[config.mk]
export PLATFORM = ihp-sg13g2
export DESIGN_NAME = id_stage
export DESIGN_NICKNAME = d
export VERILOG_FILES = /design/src/rtl/id_stage.sv
export SDC_FILE = /design/constraint.sdc
export NUM_CORES = 1
export LEC_CHECK = 0
export BUFFER_PORTS_ARGS = -buffer_cell sg13g2_buf_2
export CORE_UTILIZATION = 60
export CTS_CLUSTER_DIAMETER = 150
export CTS_CLUSTER_SIZE = 4
export DETAILED_ROUTE_END_ITERATION = 8
export PLACE_DENSITY = 0.81
export SLEW_MARGIN = 20
export SYNTH_ARGS = -nofsm -noshare
export SYNTH_HDL_FRONTEND = slang
export SYNTH_SLANG_ARGS = --single-unit
[constraint.sdc]
create_clock -name i_clk -period 3.5 [get_ports i_clk]
set_input_delay 0.7 -clock i_clk [delete_from_list [all_inputs] [get_ports i_clk]]
set_output_delay 0.7 -clock i_clk [all_outputs]
set_load 0.1 [all_outputs]
[src/rtl/id_stage.sv]
// Instruction decode stage: 32x32 register file, RV32I field/immediate decode,
// load-use hazard detection and the ID->EX pipeline register.
// Optional feature macro: ID_WB_BYPASS_EN (writeback data bypassed into the
// same-cycle register read when defined).
module id_stage #(
  parameter int unsigned RF_DEPTH = 32,
  parameter logic [29:0] RESET_PC = 30'd0
) (
  input  logic        i_clk,
  input  logic        i_rst,
  input  logic [31:0] i_inst_id,
  input  logic [29:0] i_pc_id,
  input  logic        i_stall,
  input  logic        i_rst_pipe,
  input  logic        i_wb_wen,
  input  logic [4:0]  i_wb_rd,
  input  logic [31:0] i_wb_wdata,
  output logic        o_stall_ld,
  output logic        o_valid_ex,
  output logic [29:0] o_pc_ex,
  output logic [31:0] o_rs1_data_ex,
  output logic [31:0] o_rs2_data_ex,
  output logic [4:0]  o_rs1_ex,
  output logic [4:0]  o_rs2_ex,
  output logic [4:0]  o_rd_ex,
  output logic [31:0] o_imm_ex,
  output logic [6:0]  o_opcode_ex,
  output logic [2:0]  o_funct3_ex,
  output logic        o_funct7b5_ex,
  output logic        o_wen_ex,
  output logic        o_ld_ex,
  output logic        o_st_ex,
  output logic        o_illegal_ex
);

  localparam logic [6:0] OpcLoad    = 7'b0000011;
  localparam logic [6:0] OpcMiscMem = 7'b0001111;
  localparam logic [6:0] OpcOpImm   = 7'b0010011;
  localparam logic [6:0] OpcAuipc   = 7'b0010111;
  localparam logic [6:0] OpcStore   = 7'b0100011;
  localparam logic [6:0] OpcOp      = 7'b0110011;
  localparam logic [6:0] OpcLui     = 7'b0110111;
  localparam logic [6:0] OpcBranch  = 7'b1100011;
  localparam logic [6:0] OpcJalr    = 7'b1100111;
  localparam logic [6:0] OpcJal     = 7'b1101111;
  localparam logic [6:0] OpcSystem  = 7'b1110011;

  // Register file; entry 0 is never written and never read.
  logic [31:0] r_rf [RF_DEPTH];

  // ID->EX pipeline register.
  logic        r_valid_ex;
  logic [29:0] r_pc_ex;
  logic [31:0] r_rs1_data_ex;
  logic [31:0] r_rs2_data_ex;
  logic [4:0]  r_rs1_ex;
  logic [4:0]  r_rs2_ex;
  logic [4:0]  r_rd_ex;
  logic [31:0] r_imm_ex;
  logic [6:0]  r_opcode_ex;
  logic [2:0]  r_funct3_ex;
  logic        r_funct7b5_ex;
  logic        r_wen_ex;
  logic        r_ld_ex;
  logic        r_st_ex;
  logic        r_illegal_ex;

  // Decoded fields of the instruction currently in ID.
  logic [6:0]  w_opcode;
  logic [4:0]  w_rd;
  logic [4:0]  w_rs1;
  logic [4:0]  w_rs2;
  logic [2:0]  w_funct3;
  logic        w_funct7b5;
  logic [31:0] w_imm;
  logic        w_wen;
  logic        w_ld;
  logic        w_st;
  logic        w_illegal;
  logic        w_rs1_used;
  logic        w_rs2_used;
  logic [31:0] w_rs1_rf;
  logic [31:0] w_rs2_rf;
  logic [31:0] w_rs1_data;
  logic [31:0] w_rs2_data;
  logic        w_stall_ld;

  assign w_opcode   = i_inst_id[6:0];
  assign w_rd       = i_inst_id[11:7];
  assign w_funct3   = i_inst_id[14:12];
  assign w_rs1      = i_inst_id[19:15];
  assign w_rs2      = i_inst_id[24:20];
  assign w_funct7b5 = i_inst_id[30];

  // Opcode decode: immediate format, control flags and operand usage.
  always_comb begin
    w_imm      = '0;
    w_wen      = 1'b0;
    w_ld       = 1'b0;
    w_st       = 1'b0;
    w_illegal  = 1'b0;
    w_rs1_used = 1'b1;
    w_rs2_used = 1'b0;
    unique case (w_opcode)
      OpcLoad: begin
        w_imm = {{20{i_inst_id[31]}}, i_inst_id[31:20]};
        w_wen = 1'b1;
        w_ld  = 1'b1;
      end
      OpcOpImm, OpcJalr: begin
        w_imm = {{20{i_inst_id[31]}}, i_inst_id[31:20]};
        w_wen = 1'b1;
      end
      OpcStore: begin
        w_imm      = {{20{i_inst_id[31]}}, i_inst_id[31:25], i_inst_id[11:7]};
        w_st       = 1'b1;
        w_rs2_used = 1'b1;
      end
      OpcBranch: begin
        w_imm      = {{19{i_inst_id[31]}}, i_inst_id[31], i_inst_id[7],
                      i_inst_id[30:25], i_inst_id[11:8], 1'b0};
        w_rs2_used = 1'b1;
      end
      OpcLui, OpcAuipc: begin
        w_imm      = {i_inst_id[31:12], 12'b0};
        w_wen      = 1'b1;
        w_rs1_used = 1'b0;
      end
      OpcJal: begin
        w_imm      = {{11{i_inst_id[31]}}, i_inst_id[31], i_inst_id[19:12],
                      i_inst_id[20], i_inst_id[30:21], 1'b0};
        w_wen      = 1'b1;
        w_rs1_used = 1'b0;
      end
      OpcOp: begin
        w_wen      = 1'b1;
        w_rs2_used = 1'b1;
      end
      OpcSystem: begin
        w_wen = 1'b1;
      end
      OpcMiscMem: begin
      end
      default: begin
        w_illegal = 1'b1;
      end
    endcase
    // x0 destinations never produce a write
    if (w_rd == 5'd0) begin
      w_wen = 1'b0;
    end
  end

  // Register file read with x0 forced to zero, plus optional WB bypass.
  always_comb begin
    w_rs1_rf = (w_rs1 == 5'd0) ? 32'd0 : r_rf[w_rs1];
    w_rs2_rf = (w_rs2 == 5'd0) ? 32'd0 : r_rf[w_rs2];
`ifdef ID_WB_BYPASS_EN
    w_rs1_data = (i_wb_wen && (i_wb_rd != 5'd0) && (i_wb_rd == w_rs1)) ? i_wb_wdata : w_rs1_rf;
    w_rs2_data = (i_wb_wen && (i_wb_rd != 5'd0) && (i_wb_rd == w_rs2)) ? i_wb_wdata : w_rs2_rf;
`else
    // Old array value; the EX forwarding network covers the WB->ID case.
    w_rs1_data = w_rs1_rf;
    w_rs2_data = w_rs2_rf;
`endif
  end

  // Load-use hazard against the load in EX; suppressed while flushing.
  always_comb begin
    w_stall_ld = r_valid_ex && r_ld_ex && (r_rd_ex != 5'd0) && !i_rst_pipe &&
                 (((r_rd_ex == w_rs1) && w_rs1_used) || ((r_rd_ex == w_rs2) && w_rs2_used));
  end

  // Register file write port from writeback; x0 writes dropped.
  always_ff @(posedge i_clk) begin
    if (i_wb_wen && (i_wb_rd != 5'd0)) begin
      r_rf[i_wb_rd] <= i_wb_wdata;
    end
  end

  // ID->EX register: reset > flush bubble > hold > load-use bubble > load.
  always_ff @(posedge i_clk) begin
    if (i_rst) begin
      r_valid_ex    <= 1'b0;
      r_pc_ex       <= RESET_PC;
      r_rs1_data_ex <= '0;
      r_rs2_data_ex <= '0;
      r_rs1_ex      <= '0;
      r_rs2_ex      <= '0;
      r_rd_ex       <= '0;
      r_imm_ex      <= '0;
      r_opcode_ex   <= '0;
      r_funct3_ex   <= '0;
      r_funct7b5_ex <= 1'b0;
      r_wen_ex      <= 1'b0;
      r_ld_ex       <= 1'b0;
      r_st_ex       <= 1'b0;
      r_illegal_ex  <= 1'b0;
    end else if (i_rst_pipe) begin
      r_valid_ex   <= 1'b0;
      r_wen_ex     <= 1'b0;
      r_ld_ex      <= 1'b0;
      r_st_ex      <= 1'b0;
      r_illegal_ex <= 1'b0;
    end else if (!i_stall) begin
      // Data fields load unconditionally; a load-use bubble only kills control.
      r_pc_ex       <= i_pc_id;
      r_rs1_data_ex <= w_rs1_data;
      r_rs2_data_ex <= w_rs2_data;
      r_rs1_ex      <= w_rs1;
      r_rs2_ex      <= w_rs2;
      r_rd_ex       <= w_rd;
      r_imm_ex      <= w_imm;
      r_opcode_ex   <= w_opcode;
      r_funct3_ex   <= w_funct3;
      r_funct7b5_ex <= w_funct7b5;
      r_valid_ex    <= !w_stall_ld;
      r_wen_ex      <= w_wen && !w_illegal && !w_stall_ld;
      r_ld_ex       <= w_ld && !w_stall_ld;
      r_st_ex       <= w_st && !w_stall_ld;
      r_illegal_ex  <= w_illegal && !w_stall_ld;
    end
  end

  assign o_stall_ld    = w_stall_ld;
  assign o_valid_ex    = r_valid_ex;
  assign o_pc_ex       = r_pc_ex;
  assign o_rs1_data_ex = r_rs1_data_ex;
  assign o_rs2_data_ex = r_rs2_data_ex;
  assign o_rs1_ex      = r_rs1_ex;
  assign o_rs2_ex      = r_rs2_ex;
  assign o_rd_ex       = r_rd_ex;
  assign o_imm_ex      = r_imm_ex;
  assign o_opcode_ex   = r_opcode_ex;
  assign o_funct3_ex   = r_funct3_ex;
  assign o_funct7b5_ex = r_funct7b5_ex;
  assign o_wen_ex      = r_wen_ex;
  assign o_ld_ex       = r_ld_ex;
  assign o_st_ex       = r_st_ex;
  assign o_illegal_ex  = r_illegal_ex;

endmodule

# Yosys cells after proc, flatten, opt, wreduce, memory -nomap -nowiden
# Memory sizes are Yosys's and may differ from the RTL's.
# Index checks and enable logic that the tools add are counted.
dict set report totals {
  reg_bits 157
  mem_bits_rw 1024
  input_bits 104
  out_inout_bits 158
  word_cells 71
  n_memories 1
}
dict set report classes {
  n_eq_ne 13
  muxes 12
  bitwise 2
  reduce_logical 28
}
# name depth word_bits rd rd_ports_with_merged_regs write_ports line
set memory_table {}
lappend memory_table {r_rf 32 32 2 0 1 49} ;# logic [31:0] r_rf [RF_DEPTH];
# op n
set op_table {}
lappend op_table {{$pmux W32 S5} 1}
lappend op_table {{$mux W32} 2}
lappend op_table {{$eq A7 B7 Y1 const B} 4}
lappend op_table {{$eq A7 B6 Y1 const B} 3}
lappend op_table {{$logic_not A5 Y1} 3}
lappend op_table {{$eq A7 B5 Y1 const B} 2}
lappend op_table {{$logic_and A1 B1 Y1} 12}
lappend op_table {{$reduce_or A11 Y1} 1}
lappend op_table {{$eq A5 B5 Y1} 2}
lappend op_table {{$reduce_bool A5 Y1} 2}
lappend op_table {{$mux W1} 9}
lappend op_table {{$reduce_or A3 Y1} 3}
lappend op_table {{$reduce_or A8 Y1} 1}
lappend op_table {{$eq A7 B2 Y1 const B} 1}
lappend op_table {{$eq A7 B4 Y1 const B} 1}
lappend op_table {{$reduce_or A2 Y1} 2}
lappend op_table {{$logic_not A1 Y1} 2}
lappend op_table {{$not A1 Y1} 2}
lappend op_table {{$reduce_and A2 Y1} 1}
lappend op_table {{$logic_or A1 B1 Y1} 1}

# Longest topological paths before layout
# Gate-level depths: netlist of run 1.
dict set report depth {
  ltp_word 8
  mapped_depth 11
}

# Worst setup path before layout of run 1
# Ideal clock, no wire load.
dict set report synth_timing {
  path_type {input -> output}
  start {in i_inst_id[5]}
  end {out o_stall_ld}
  t_arrival_ps 1610
  slack_ps 1190
  path_stages 8
  n_path_buf 3
  cell_sequence {buf_8 nor2b_1 nand3_1 a21oi_1 buf_8 or4_1 a221oi_1 buf_4}
}
dict set report synth_between {
  elab_chain_len 6
}
# element line
set synth_rtl {}
lappend synth_rtl {{start: declaration} 11} ;# input logic [31:0] i_inst_id,
lappend synth_rtl {{$eq A7 B7 Y1, or another cell as far along} 104} ;# unique case (w_opcode)
lappend synth_rtl {{$reduce_or A3 Y1 (no line)} --}
lappend synth_rtl {{$mux W1} 104}
lappend synth_rtl {{$logic_and A1 B1 Y1} 171} ;# (((r_rd_ex == w_rs1) && w_rs1_used) || ((r_rd_ex == w_rs2) && w_rs2_used));
lappend synth_rtl {{$logic_or A1 B1 Y1 (*)} 171}
lappend synth_rtl {{$logic_and A1 B1 Y1 (*)} 170} ;# w_stall_ld = r_valid_ex && r_ld_ex && (r_rd_ex != 5'd0) && !i_rst_pipe &&
lappend synth_rtl {{end: declaration} 18} ;# output logic o_stall_ld,
# Mark *: on every way between the ends. The rest lies on a longest branch, timed or not.

# Worst setup path in the final report of run 1
dict set report layout_timing {
  start {in i_inst_id[17]}
  end {reg r_rs1_data_ex[30], in the netlist o_rs1_data_ex[30]}
}
dict set report layout_between {
  elab_chain_len 2
}
# element line
set layout_rtl {}
lappend layout_rtl {{$mem_v2 Z32 W32 / $logic_not A5 Y1 (equally long branches)} --}
lappend layout_rtl {{$mux W32 (*)} 156} ;# w_rs1_rf = (w_rs1 == 5'd0) ? 32'd0 : r_rf[w_rs1];
lappend layout_rtl {{end signal: assignment} 208} ;# r_rs1_data_ex <= w_rs1_data;
lappend layout_rtl {{end: declaration} 54} ;# logic [31:0] r_rs1_data_ex;
# Marks and branches as above.
# A chain may end at the register's enable or synchronous reset.

==> metrics.md, run 1 <==
| Metric | Value |
|---|---|
| Cells after Synth | `4542` |
| CP Data Required Time | `3.78 ns` |
| N_taps | `0` |
| Compound-Gate Fraction of Synth Area | `0.0572` |
| Max VDD drop | `0.00651 V` |
| Busiest layer in global routing | `Metal2` |
| Vias/cell | `7.21` |
| Non-filler instance count after layout | `6475` |
| Worst slew pin tran | `between 1 and 1.5 ns` |
| GR Util Metal2 | `0.399` |
| Max Slew Vio Count | `0` |
| CP endpoint kind | `flop` |
| TritonCTS clock tree | `built` |
| Metal4 GRT Util | `0.0190` |
| Largest family of logic cells by synthesized area | `multiplexers` |
| Core Area | `184000 sq um` |
| CP bufs+invs | `4` |
| Routed len/inst | `46.0 microns` |
| GRT Overall Usage | `0.172` |
| Pwr/cell area | `355 nW/um^2` |
| Die area | `approximately 220000 sq um` |
| Max-Slew Margin vs Limit | `0.549` |
| Setup WS post-layout | `0.547 ns` |
| Area leader, netlist | `dfrbpq_1` |
| Primary FF master, synth | `dfrbpq_1` |
| Lkg Pwr | `approximately 4200 nW` |
| Cell Area, Synth | `112000 sq um` |
| Leading post-synthesis cells by cell area | `dfrbpq_1, mux2_1, mux4_1, buf_8, buf_4` |
| CTS Sinks | `1149` |
| Max-fanout violation count | `2` |
| Yosys reg bits | `1149` |
| Final nets | `roughly 6500` |
| Routability cong. | `0.531` |
| Antenna-violating nets left | `0` |
| Clock skew | `0.0124 ns` |
| Crit path arrival time | `~3.2 ns` |
| CP top delay family | `buffers and inverters` |
| Vias | `~47000` |
| DR pass1 iterations | `5` |
| Failing checks | `fanout limit` |
| Port Buffers | `261` |
| Final instance area | `139000 sq um` |
| Kind of critical path | `in -> reg` |
| Xor/xnor share of the synthesized area | `0.00130` |
| Final Hold Viols | `0` |
| Placed Cells | `6064` |
| GRT overflow | `0` |
| Detailed placement HPWL | `210 mm` |
| Detailed-route DRC error count | `0` |
| Multiplexer share of the synthesized area | `0.330` |
| Vias in the first global route | `approximately 46000` |
| Period utilization | `0.844` |
| Ports | `about 260` |
| Final worst path period need | `2.95 ns` |
| Crit-path cells | `buf_2, buf_1, buf_1, nor2_1, a21oi_1, buf_2, nand2_1, o21ai_1` |
| Worst Setup Start Kind | `input pin` |
| Mean post-synth cell area | `24.6 sq um` |
| Maximum number of pins on one net before global-route repair | `17` |
| Site Rows | `around 110` |
| Synth cell count leaders | `mux2_1, dfrbpq_1, mux4_1, nand2_1, buf_1` |
| Peak Freq | `339 MHz` |
| Worst setup slack after placement | `approximately 0.3 ns` |
| CTS buffer count | `369` |
| Syn. warnings | `2` |
| Unrepaired setup endpoints after global routing | `false` |
| Gates resized, CTS repair | `0` |
| Initial Utilization | `0.607` |
| Metal3 usage | `0.278` |
| Top-area cell type share of the netlist area | `0.503` |
| Worst path slowest cell | `a21oi_1` |
| WL final | `about 300 mm` |
| Hold buffers post-CTS | `0` |
| Antenna violations before repair | `1` |
| Die height | `467 microns` |
| Area post-placement | `about 120000 sq um` |
| Clk pin slew, worst setup/hold paths | `~0.02 ns` |
| Crit-path max FO | `8` |
| Clock latency on the worst-skew pair | `around 0.43 ns` |
| First-pass GRT wire length | `419 mm` |
| Filler cell count | `6388` |
| Share of cells above drive strength 1 | `0.121` |
| Overall die width | `467 microns` |
| Clock tree buffer depth | `4` |
| HP Class | `reg -> reg` |
| Initial drt markers | `4075` |
| Final setup viols | `0` |
| Post-CTS Setup Repair Bufs | `0` |
| Outcome | `finished, violations left` |
| Root Driver | `buf_16` |
| Area growth syn-to-layout | `24.2%` |
| Setup_tns | `0 ns` |
| # Max-Cap Violations | `0` |
| Post-synth cell types | `41` |
| H-tree levels | `6` |
| Seq/Total Area, Yosys | `0.503` |
| Max incr delay on CP | `0.88 ns` |
| Total Power | `49.3 mW` |
| Cell with the most instances after synthesis | `mux2_1` |
| Simple-gate share of the synthesized area | `0.0443` |
## layer usage
| layer | share of wire | wire, microns |
|---|---|---|
| Metal3 | 0.45 | 134000 |
| Metal2 | 0.47 | 139000 |
| Metal5 | 0.0054 | 1610 |
| Metal4 | 0.078 | 23200 |
## stage by stage
step / utilization / hold slack [ns]
after detailed placement: 0.655 / 0.289
final: 0.754 / 0.292
after global routing: 0.754 / 0.313
after CTS: 0.754 / 0.295
after global placement: 0.655 / 0.281
after floorplan: - / 0.306
## worst reg2reg max path, stage by stage (launching register included)
cell and delay [ns]:
dfrbpq_1 0.27, xor2_1 0.11, nor4_1 0.23, nand4_1 0.16, a221oi_1 0.43, a21oi_1 0.17
## final timing paths
check                                start                              to  slack, ns  cells past startpoint
setup / recovery             i_inst_id[17]  o_rs1_data_ex[30]$_SDFFE_PP0P_       0.55                      8
setup reg to reg   o_rd_ex[1]$_SDFFE_PP0P_         o_valid_ex$_SDFFE_PP0N_       1.99                      5
hold reg to reg   o_pc_ex[13]$_SDFFE_PP0P_        o_pc_ex[13]$_SDFFE_PP0P_       0.29                      2
hold / removal    o_pc_ex[13]$_SDFFE_PP0P_        o_pc_ex[13]$_SDFFE_PP0P_       0.29                      2
## logic make-up (layout without fill, tap and decap cells)
group	after synthesis	in the layout
mux	1608	1608
flops	1149	1149
simple gates	594	594
compound gates	593	593
buf+inv	587	1364
xor+xnor	10	10
other cells	1	1157
## layout by cell type, fill, tap and decap left out, types with 5 or more instances in the layout
cell       synthesis  final
mux2_1          1222   1222
dfrbpq_1        1149   1149
tiehi              1   1149
buf_1            197    599
buf_16             4    401
mux4_1           386    386
buf_2            138    327
nand2_1          257    257
o21ai_1          154    154
a22oi_1          148    148
a21oi_1          138    138
a221oi_1          97     97
nor2_1            88     88
nand2b_1          55     55
nand3_1           40     40
a21o_1            40     40
nor2b_1           30     30
nand4_1           28     28
nor3_1            26     26
and2_1            24     24
a21oi_2           16     16
buf_4            133     16
inv_1             13     14
nor4_1            10     10
antennanp          0      8
xor2_1             7      7
or2_1              7      7
and3_1             6      6
nand3b_1           5      5
inv_2              4      5
## sequential cells by signal (all words and copies together) (netlist names)
signal / flops
o_rs1_ex: 5
o_wen_ex: 1
o_rd_ex: 5
o_rs1_data_ex: 32
o_st_ex: 1
o_rs2_data_ex: 32
o_ld_ex: 1
o_valid_ex: 1
o_illegal_ex: 1
o_funct7b5_ex: 1
o_imm_ex: 32
o_opcode_ex: 7
o_pc_ex: 30
o_funct3_ex: 3
r_rf: 992
o_rs2_ex: 5
## layout make-up
class                           count  area (sq um)  area share
Sequential cell                  1149         56300       0.405
Multi-Input combinational cell   2805         48400       0.348
Clock buffer                      401         18200       0.131
Tie cell                         1149          8340      0.0600
Timing Repair Buffer              944          7590      0.0546
Inverter                           17          99.8    0.000718
Antenna cell                        8          43.5    0.000313
Clock inverter                      2          12.7   0.0000914
## power breakdown
part | internal [mW] | switching [mW]
clock | 16.6 | 5.94
combinational | 2.60 | 2.07
sequential | 20.8 | 1.32
Note: power is estimated with default switching activity, not from simulation.
==> inputs of run 2 (changes only) <==
Clock period 3.5 ns to 3 ns, I/O delays scaled along.
==> run 2 against run 1 <==
Against the previous run:
- the run still ends with fanout limit unresolved
- worst setup slack got worse by 0.33 ns
- flip-flop and latch count stayed put
- worst hold slack improved by 0.0042 ns
- count of clock-buffer cells in the layout unchanged
- final cell count rose by 0.76%
- via count rose by 1.1%
- die area stayed put
- combinational power grew 18%
- non-clock buffer count increased by 56
- clock skew decreased by 0.0035 ns
==> metrics.md, run 2 (synthesized netlist as in run 1, its figures left out) <==
| Metric | Value |
|---|---|
| Outcome | `finished, violations left` |
| Failing checks | `fanout limit` |
| DR pass1 iterations | `5 (unchanged)` |
| Core Area | `184000 sq um (unchanged)` |
| Kind of critical path | `in -> out` |
| Site Rows | `113 (unchanged)` |
| Vias/cell | `7.24 (+0.39%)` |
| Worst slew pin tran | `1.10 ns (-0.0326 ns)` |
| R2R Setup Slk | `1.05 ns (-0.94 ns)` |
| Seq. cell area | `56300 sq um (unchanged)` |
| Crit-path max FO | `7 (-1)` |
| Initial drt markers | `4149 (+1.8%)` |
| CTS buffer count | `369 (unchanged)` |
| Final nets | `6595 (+0.86%)` |
| Total Power | `57.6 mW (+17%)` |
| Routability cong. | `0.514 (-3.2%)` |
| Port Buffers | `261 (unchanged)` |
| Peak Freq | `359 MHz` |
| H-tree levels | `6 (unchanged)` |
| Vias in the first global route | `46200 (+0.41%)` |
| Routed len/inst | `46.6 microns (+1.5%)` |
| Lkg Pwr | `4150 nW (-0.86%)` |
| Largest register FFs | `992 (unchanged)` |
| GRT overflow | `0 (unchanged)` |
| Ports | `262 (unchanged)` |
| Final setup viols | `0 (unchanged)` |
| Max Slew Vio Count | `0 (unchanged)` |
| Setup WS post-layout | `0.213 ns (-0.334 ns)` |
| Share of cells above drive strength 1 | `0.130 (+0.00908)` |
| Worst Setup Start Kind | `input pin` |
| Initial Utilization | `0.607 (unchanged)` |
| CP endpoint kind | `output port` |
| Maximum number of pins on one net before global-route repair | `17 (unchanged)` |
| HP Class | `reg -> reg` |
| Max incr delay on CP | `0.42 ns (-0.46 ns)` |
| GRT Overall Usage | `0.175 (+0.00327)` |
| Biggest register | `r_rf` |
| Post-CTS Setup Repair Bufs | `0 (unchanged)` |
| Clock tree buffer depth | `4 (unchanged)` |
| # Max-Cap Violations | `0 (unchanged)` |
| Clock skew | `0.00892 ns (-0.00349 ns)` |
| Unrepaired setup endpoints after global routing | `false` |
| Detailed placement HPWL | `215 mm (+2.5%)` |
| Max-fanout violation count | `1 (-1)` |
| Overall die width | `467 microns (unchanged)` |
| Die height | `467 microns (unchanged)` |
| Crit-path cells | `buf_2, xor2_1, nor4_1, nand4_1, a221oi_1, buf_16` |
| Vias | `47200 (+1.1%)` |
| Gates resized, CTS repair | `0 (unchanged)` |
| Root Driver | `buf_16` |
| Crit path arrival time | `2.19 ns (-1.05 ns)` |
| Clock latency on the worst-skew pair | `0.43 ns (about the same)` |
| Filler cell count | `6318 (-1.1%)` |
| Most common cell after layout, fill and taps aside | `mux2_1` |
| Worst path slowest cell | `a221oi_1` |
| First-pass GRT wire length | `425 mm (+1.4%)` |
| Hold buffers post-CTS | `0 (unchanged)` |
| Max VDD drop | `0.0231 V (+250%)` |
| Antenna-violating nets left | `0 (unchanged)` |
| WL final | `304 mm (+2.2%)` |
| Commonest cells after routing, fill and taps aside | `mux2_1, dfrbpq_1, tiehi` |
| Multi-input logic area | `48400 sq um (unchanged)` |
| Clk pin slew, worst setup/hold paths | `0.02 ns (about the same)` |
| CP Data Required Time | `2.40 ns (-1.38 ns)` |
| Max-Slew Margin vs Limit | `0.562 (+0.0130)` |
| CTS Sinks | `1149 (unchanged)` |
| Final Hold Viols | `0 (unchanged)` |
| Detailed-route DRC error count | `0 (unchanged)` |
| Antenna violations before repair | `2 (+1)` |
| Period utilization | `0.929` |
| Final worst path period need | `approximately 2.8 ns` |
| N_taps | `0 (unchanged)` |
| Setup_tns | `0 ns (unchanged)` |
| Pwr/cell area | `412 nW/um^2 (+16%)` |
| Area growth syn-to-layout | `24.9%` |
| TritonCTS clock tree | `built` |
| Die area | `218000 sq um (unchanged)` |
| Worst setup slack after placement | `0.138 ns (-0.156 ns)` |
==> run 2: cell count changes in the layout (fill, tap and decap cells not counted), sizes merged <==
cell	delta
antennanp	-7
buf	+56
==> run 2: area by class of cell <==
cell class,instances,area share
Clock inverter,2,0.0000909
Tie cell,1149,0.0597
Sequential cell,1149,0.403
Timing Repair Buffer,1000,0.0600
Multi-Input combinational cell,2805,0.346
Antenna cell,1,0.0000390
Inverter,17,0.000714
Clock buffer,401,0.130
==> run 2: metrics by stage <==
stage | utilization | instances | area [sq um] | hold WS, ns
after floorplan | - | 5690 | 120000 | 0.306
after global placement | 0.659 | 6120 | 121000 | 0.274
after detailed placement | 0.659 | 6120 | 121000 | 0.287
after CTS | 0.758 | 6523 | 140000 | 0.236
after global routing | 0.758 | 6523 | 140000 | 0.243
final | 0.758 | 6524 | 140000 | 0.296
==> run 2: metal layers <==
| metal | wire, microns | part of all wire | vias up | track usage |
|---|---|---|---|---|
| Metal1 | - | - | 21200 | - |
| Metal2 | 139000 | 0.46 | 22900 | 0.405 |
| Metal3 | 134000 | 0.44 | 3021 | 0.278 |
| Metal4 | 28600 | 0.094 | 130 | 0.0266 |
| Metal5 | 1880 | 0.0062 | - | 0.00272 |
==> run 2: worst paths after layout <==
| kind | end | startpoint | cells past startpoint |
|---|---|---|---|
| setup / recovery | o_stall_ld | i_inst_id[24] | 6 |
| hold / removal | o_funct3_ex[0]$_SDFFE_PP0P_ | o_funct3_ex[0]$_SDFFE_PP0P_ | 2 |
| setup reg to reg | o_ld_ex$_SDFFE_PP0N_ | o_rd_ex[2]$_SDFFE_PP0P_ | 6 |
| hold reg to reg | o_funct3_ex[0]$_SDFFE_PP0P_ | o_funct3_ex[0]$_SDFFE_PP0P_ | 2 |
==> run 2: worst max-delay path: cells and delay by family <==
family	cells	cell delay [ns]
simple gates	2	0.58
compound gates	1	0.42
buf+inv	2	0.36
xor+xnor	1	0.22
==> run 2: where the power goes <==
part	switching [mW]	internal, mW
Combinational	2.46	3.05
Clock	6.92	19.4
Sequential	1.55	24.2
Total	10.9	46.7
==> inputs of run 3 (changes only) <==
Settings changed: CORE_UTILIZATION 60 to 50, PLACE_DENSITY 0.81 to 0.69.
==> run 3 against run 2 <==
Against the previous run:
- the run still ends with fanout limit unresolved
- routed wire length shrank 3.9%
- count of clock-buffer cells in the layout unchanged
- first-iteration DRC count is 25% lower
- register-to-register slack better by 0.32 ns
- sequential power about the same
==> metrics.md, run 3 (synthesized netlist as in run 1, its figures left out) <==
| Metric | Value |
|---|---|
| Seq pwr share | `0.448 (about the same)` |
| Core Area | `221000 sq um (+20%)` |
| CP endpoint kind | `output port` |
| Detailed-route DRC error count | `0 (unchanged)` |
| Clk pin slew, worst setup/hold paths | `0.02 ns (about the same)` |
| Pwr/cell area | `410 nW/um^2 (-0.42%)` |
| Metal3 usage | `0.238 (-0.0397)` |
| Biggest register | `r_rf` |
| Maximum number of pins on one net before global-route repair | `17 (unchanged)` |
| Combinational cell fraction of total power | `0.094 (-0.002)` |
| DR pass1 iterations | `5 (unchanged)` |
| CTS Sinks | `1149 (unchanged)` |
| Die area | `258000 sq um (+18%)` |
| Initial drt markers | `3114 (-25%)` |
| CTS buffer count | `369 (unchanged)` |
| Root Driver | `buf_16` |
| Period utilization | `0.855 (-0.0743)` |
| Setup_tns | `0 ns (unchanged)` |
| Outcome | `finished, violations left` |
| Wire length on Metal4 | `14.8 mm (-48%)` |
| Multi-input logic area | `48400 sq um (unchanged)` |
| Max-fanout violation count | `1 (unchanged)` |
| Seq. cell area | `56300 sq um (unchanged)` |
| Largest register FFs | `992 (unchanged)` |
| Commonest cells after routing, fill and taps aside | `mux2_1, dfrbpq_1, tiehi` |
| Busiest layer in global routing | `Metal2` |
| Detailed placement HPWL | `216 mm (+0.74%)` |
| Max VDD drop | `0.0103 V (-55%)` |
| Gates resized, CTS repair | `0 (unchanged)` |
| Final nets | `6574 (-0.32%)` |
| Antenna-violating nets left | `0 (unchanged)` |
| Int Power | `46.6 mW (about the same)` |
| CP Data Required Time | `2.40 ns (about the same)` |
| Routed len/inst | `45.0 microns (-3.5%)` |
| Final Hold Viols | `0 (unchanged)` |
| Vias in the first global route | `45000 (-2.7%)` |
| WL final | `293 mm (-3.9%)` |
| Placed Cells | `6099 (-0.34%)` |
| Max-Slew Margin vs Limit | `0.638 (+0.0759)` |
| Share of cells above drive strength 1 | `0.134 (+0.00426)` |
| Clk network pwr share | `0.458 (+0.002)` |
| Initial Utilization | `0.505 (-0.102)` |
| Filler cell count | `9934 (+57%)` |
| Site Rows | `124 (+9.7%)` |
| Most common cell after layout, fill and taps aside | `mux2_1` |
| Peak Freq | `390 MHz (+8.7%)` |
| Antenna violations before repair | `1 (-1)` |
| Unrepaired setup endpoints after global routing | `false` |
| GRT overflow | `0 (unchanged)` |
| Post-CTS Setup Repair Bufs | `0 (unchanged)` |
| Ports | `262 (unchanged)` |
| Crit-path max FO | `8 (+1)` |
| TritonCTS clock tree | `built` |
| Port Buffers | `261 (unchanged)` |
| Worst slew pin tran | `0.909 ns (-0.190 ns)` |
| Final worst path period need | `2.56 ns (-0.223 ns)` |
| Clock skew | `0.00994 ns (+0.00103 ns)` |
| Max Slew Vio Count | `0 (unchanged)` |
| # Max-Cap Violations | `0 (unchanged)` |
| Kind of critical path | `in -> out` |
| Failing checks | `fanout limit` |
| Switching Share | `0.186 (-0.00387)` |
| GRT Overall Usage | `0.143 (-0.0323)` |
| Final setup viols | `0 (unchanged)` |
| Crit path arrival time | `1.96 ns (-0.23 ns)` |
| N_diodes | `0 (-1)` |
| Clock latency on the worst-skew pair | `0.43 ns (about the same)` |
| Worst Setup Start Kind | `input pin` |
| Psw | `10.7 mW (-2.5%)` |
| First-pass GRT wire length | `409 mm (-3.7%)` |
| H-tree levels | `6 (unchanged)` |
| Metal4 GRT Util | `0.00749 (-0.0191)` |
| Die height | `508 microns (+8.8%)` |
| Hold buffers post-CTS | `0 (unchanged)` |
| Lkg Pwr | `6340 nW (+53%)` |
| Clock tree buffer depth | `4 (unchanged)` |
| Overall die width | `508 microns (+8.8%)` |
| Vias | `44500 (-5.9%)` |
| HP Class | `reg -> reg` |
| Routability cong. | `0.496 (-3.3%)` |
| GR Util Metal2 | `0.332 (-0.0729)` |
| Routed length on Metal3 | `135 mm (+0.67%)` |
| Vias/cell | `6.84 (-5.5%)` |
| DRT Metal2 WL | `142 mm (+1.8%)` |
| Non-filler instance count after layout | `6502 (-0.34%)` |
| Area growth syn-to-layout | `24.8% (about the same)` |
| N_taps | `0 (unchanged)` |
run 3: per-stage QoR:
stage                     utilization  cell area (sq um)  setup WS (ns)  hold slack (ns)  power [mW]
after floorplan                     -             120000          0.890            0.306        29.5
after global placement          0.548             121000          0.125            0.275        30.8
after detailed placement        0.548             121000          0.141            0.289        31.0
after CTS                       0.631             140000          0.441            0.227        57.1
after global routing            0.631             140000          0.355            0.234        58.5
final                           0.631             140000          0.436            0.294        57.3
run 3: path summary, 6_finish.rpt:
kind / from / endpoint / slack, ns / depth (start not counted)
max: i_inst_id[22] / o_stall_ld / 0.44 / 6
min: o_rs1_data_ex[9]$_SDFFE_PP0P_ / o_rs1_data_ex[9]$_SDFFE_PP0P_ / 0.29 / 2
max reg2reg: o_rd_ex[0]$_SDFFE_PP0P_ / o_valid_ex$_SDFFE_PP0N_ / 1.37 / 6
min reg2reg: o_rs1_data_ex[9]$_SDFFE_PP0P_ / o_rs1_data_ex[9]$_SDFFE_PP0P_ / 0.29 / 2
run 3: per-layer routing:
| metal | vias up | share of wire |
|---|---|---|
| Metal1 | 21100 | - |
| Metal2 | 21700 | 0.48 |
| Metal3 | 1654 | 0.46 |
| Metal5 | - | 0.0021 |
| Metal4 | 39 | 0.051 |
run 3: power by group through the flow:
stage | Combinational [mW] | Clock (mW) | Sequential [mW]
5_1_grt | 5.71 | 26.9 | 25.9
6_report | 5.38 | 26.3 | 25.7
4_1_cts | 5.29 | 26.2 | 25.6
2_1_floorplan | 4.07 | 0 | 25.4
3_3_place_gp | 5.17 | 0 | 25.7
3_5_place_dp | 5.23 | 0 | 25.7
run 3: layout make-up:
class                   count  share of cell area
flip-flops and latches   1149               0.403
multi-input cells        2805               0.347
clock buffers             401               0.130
tie cells                1149              0.0597
repair buffers            979              0.0595
inverters                  17            0.000715
clock inverters             2           0.0000910
run 3: worst max-delay path: stages:
cell and delay (ns):
buf_2 0.24, xor2_1 0.13, nor4_1 0.20, nand4_1 0.16, a221oi_1 0.42, buf_16 0.19
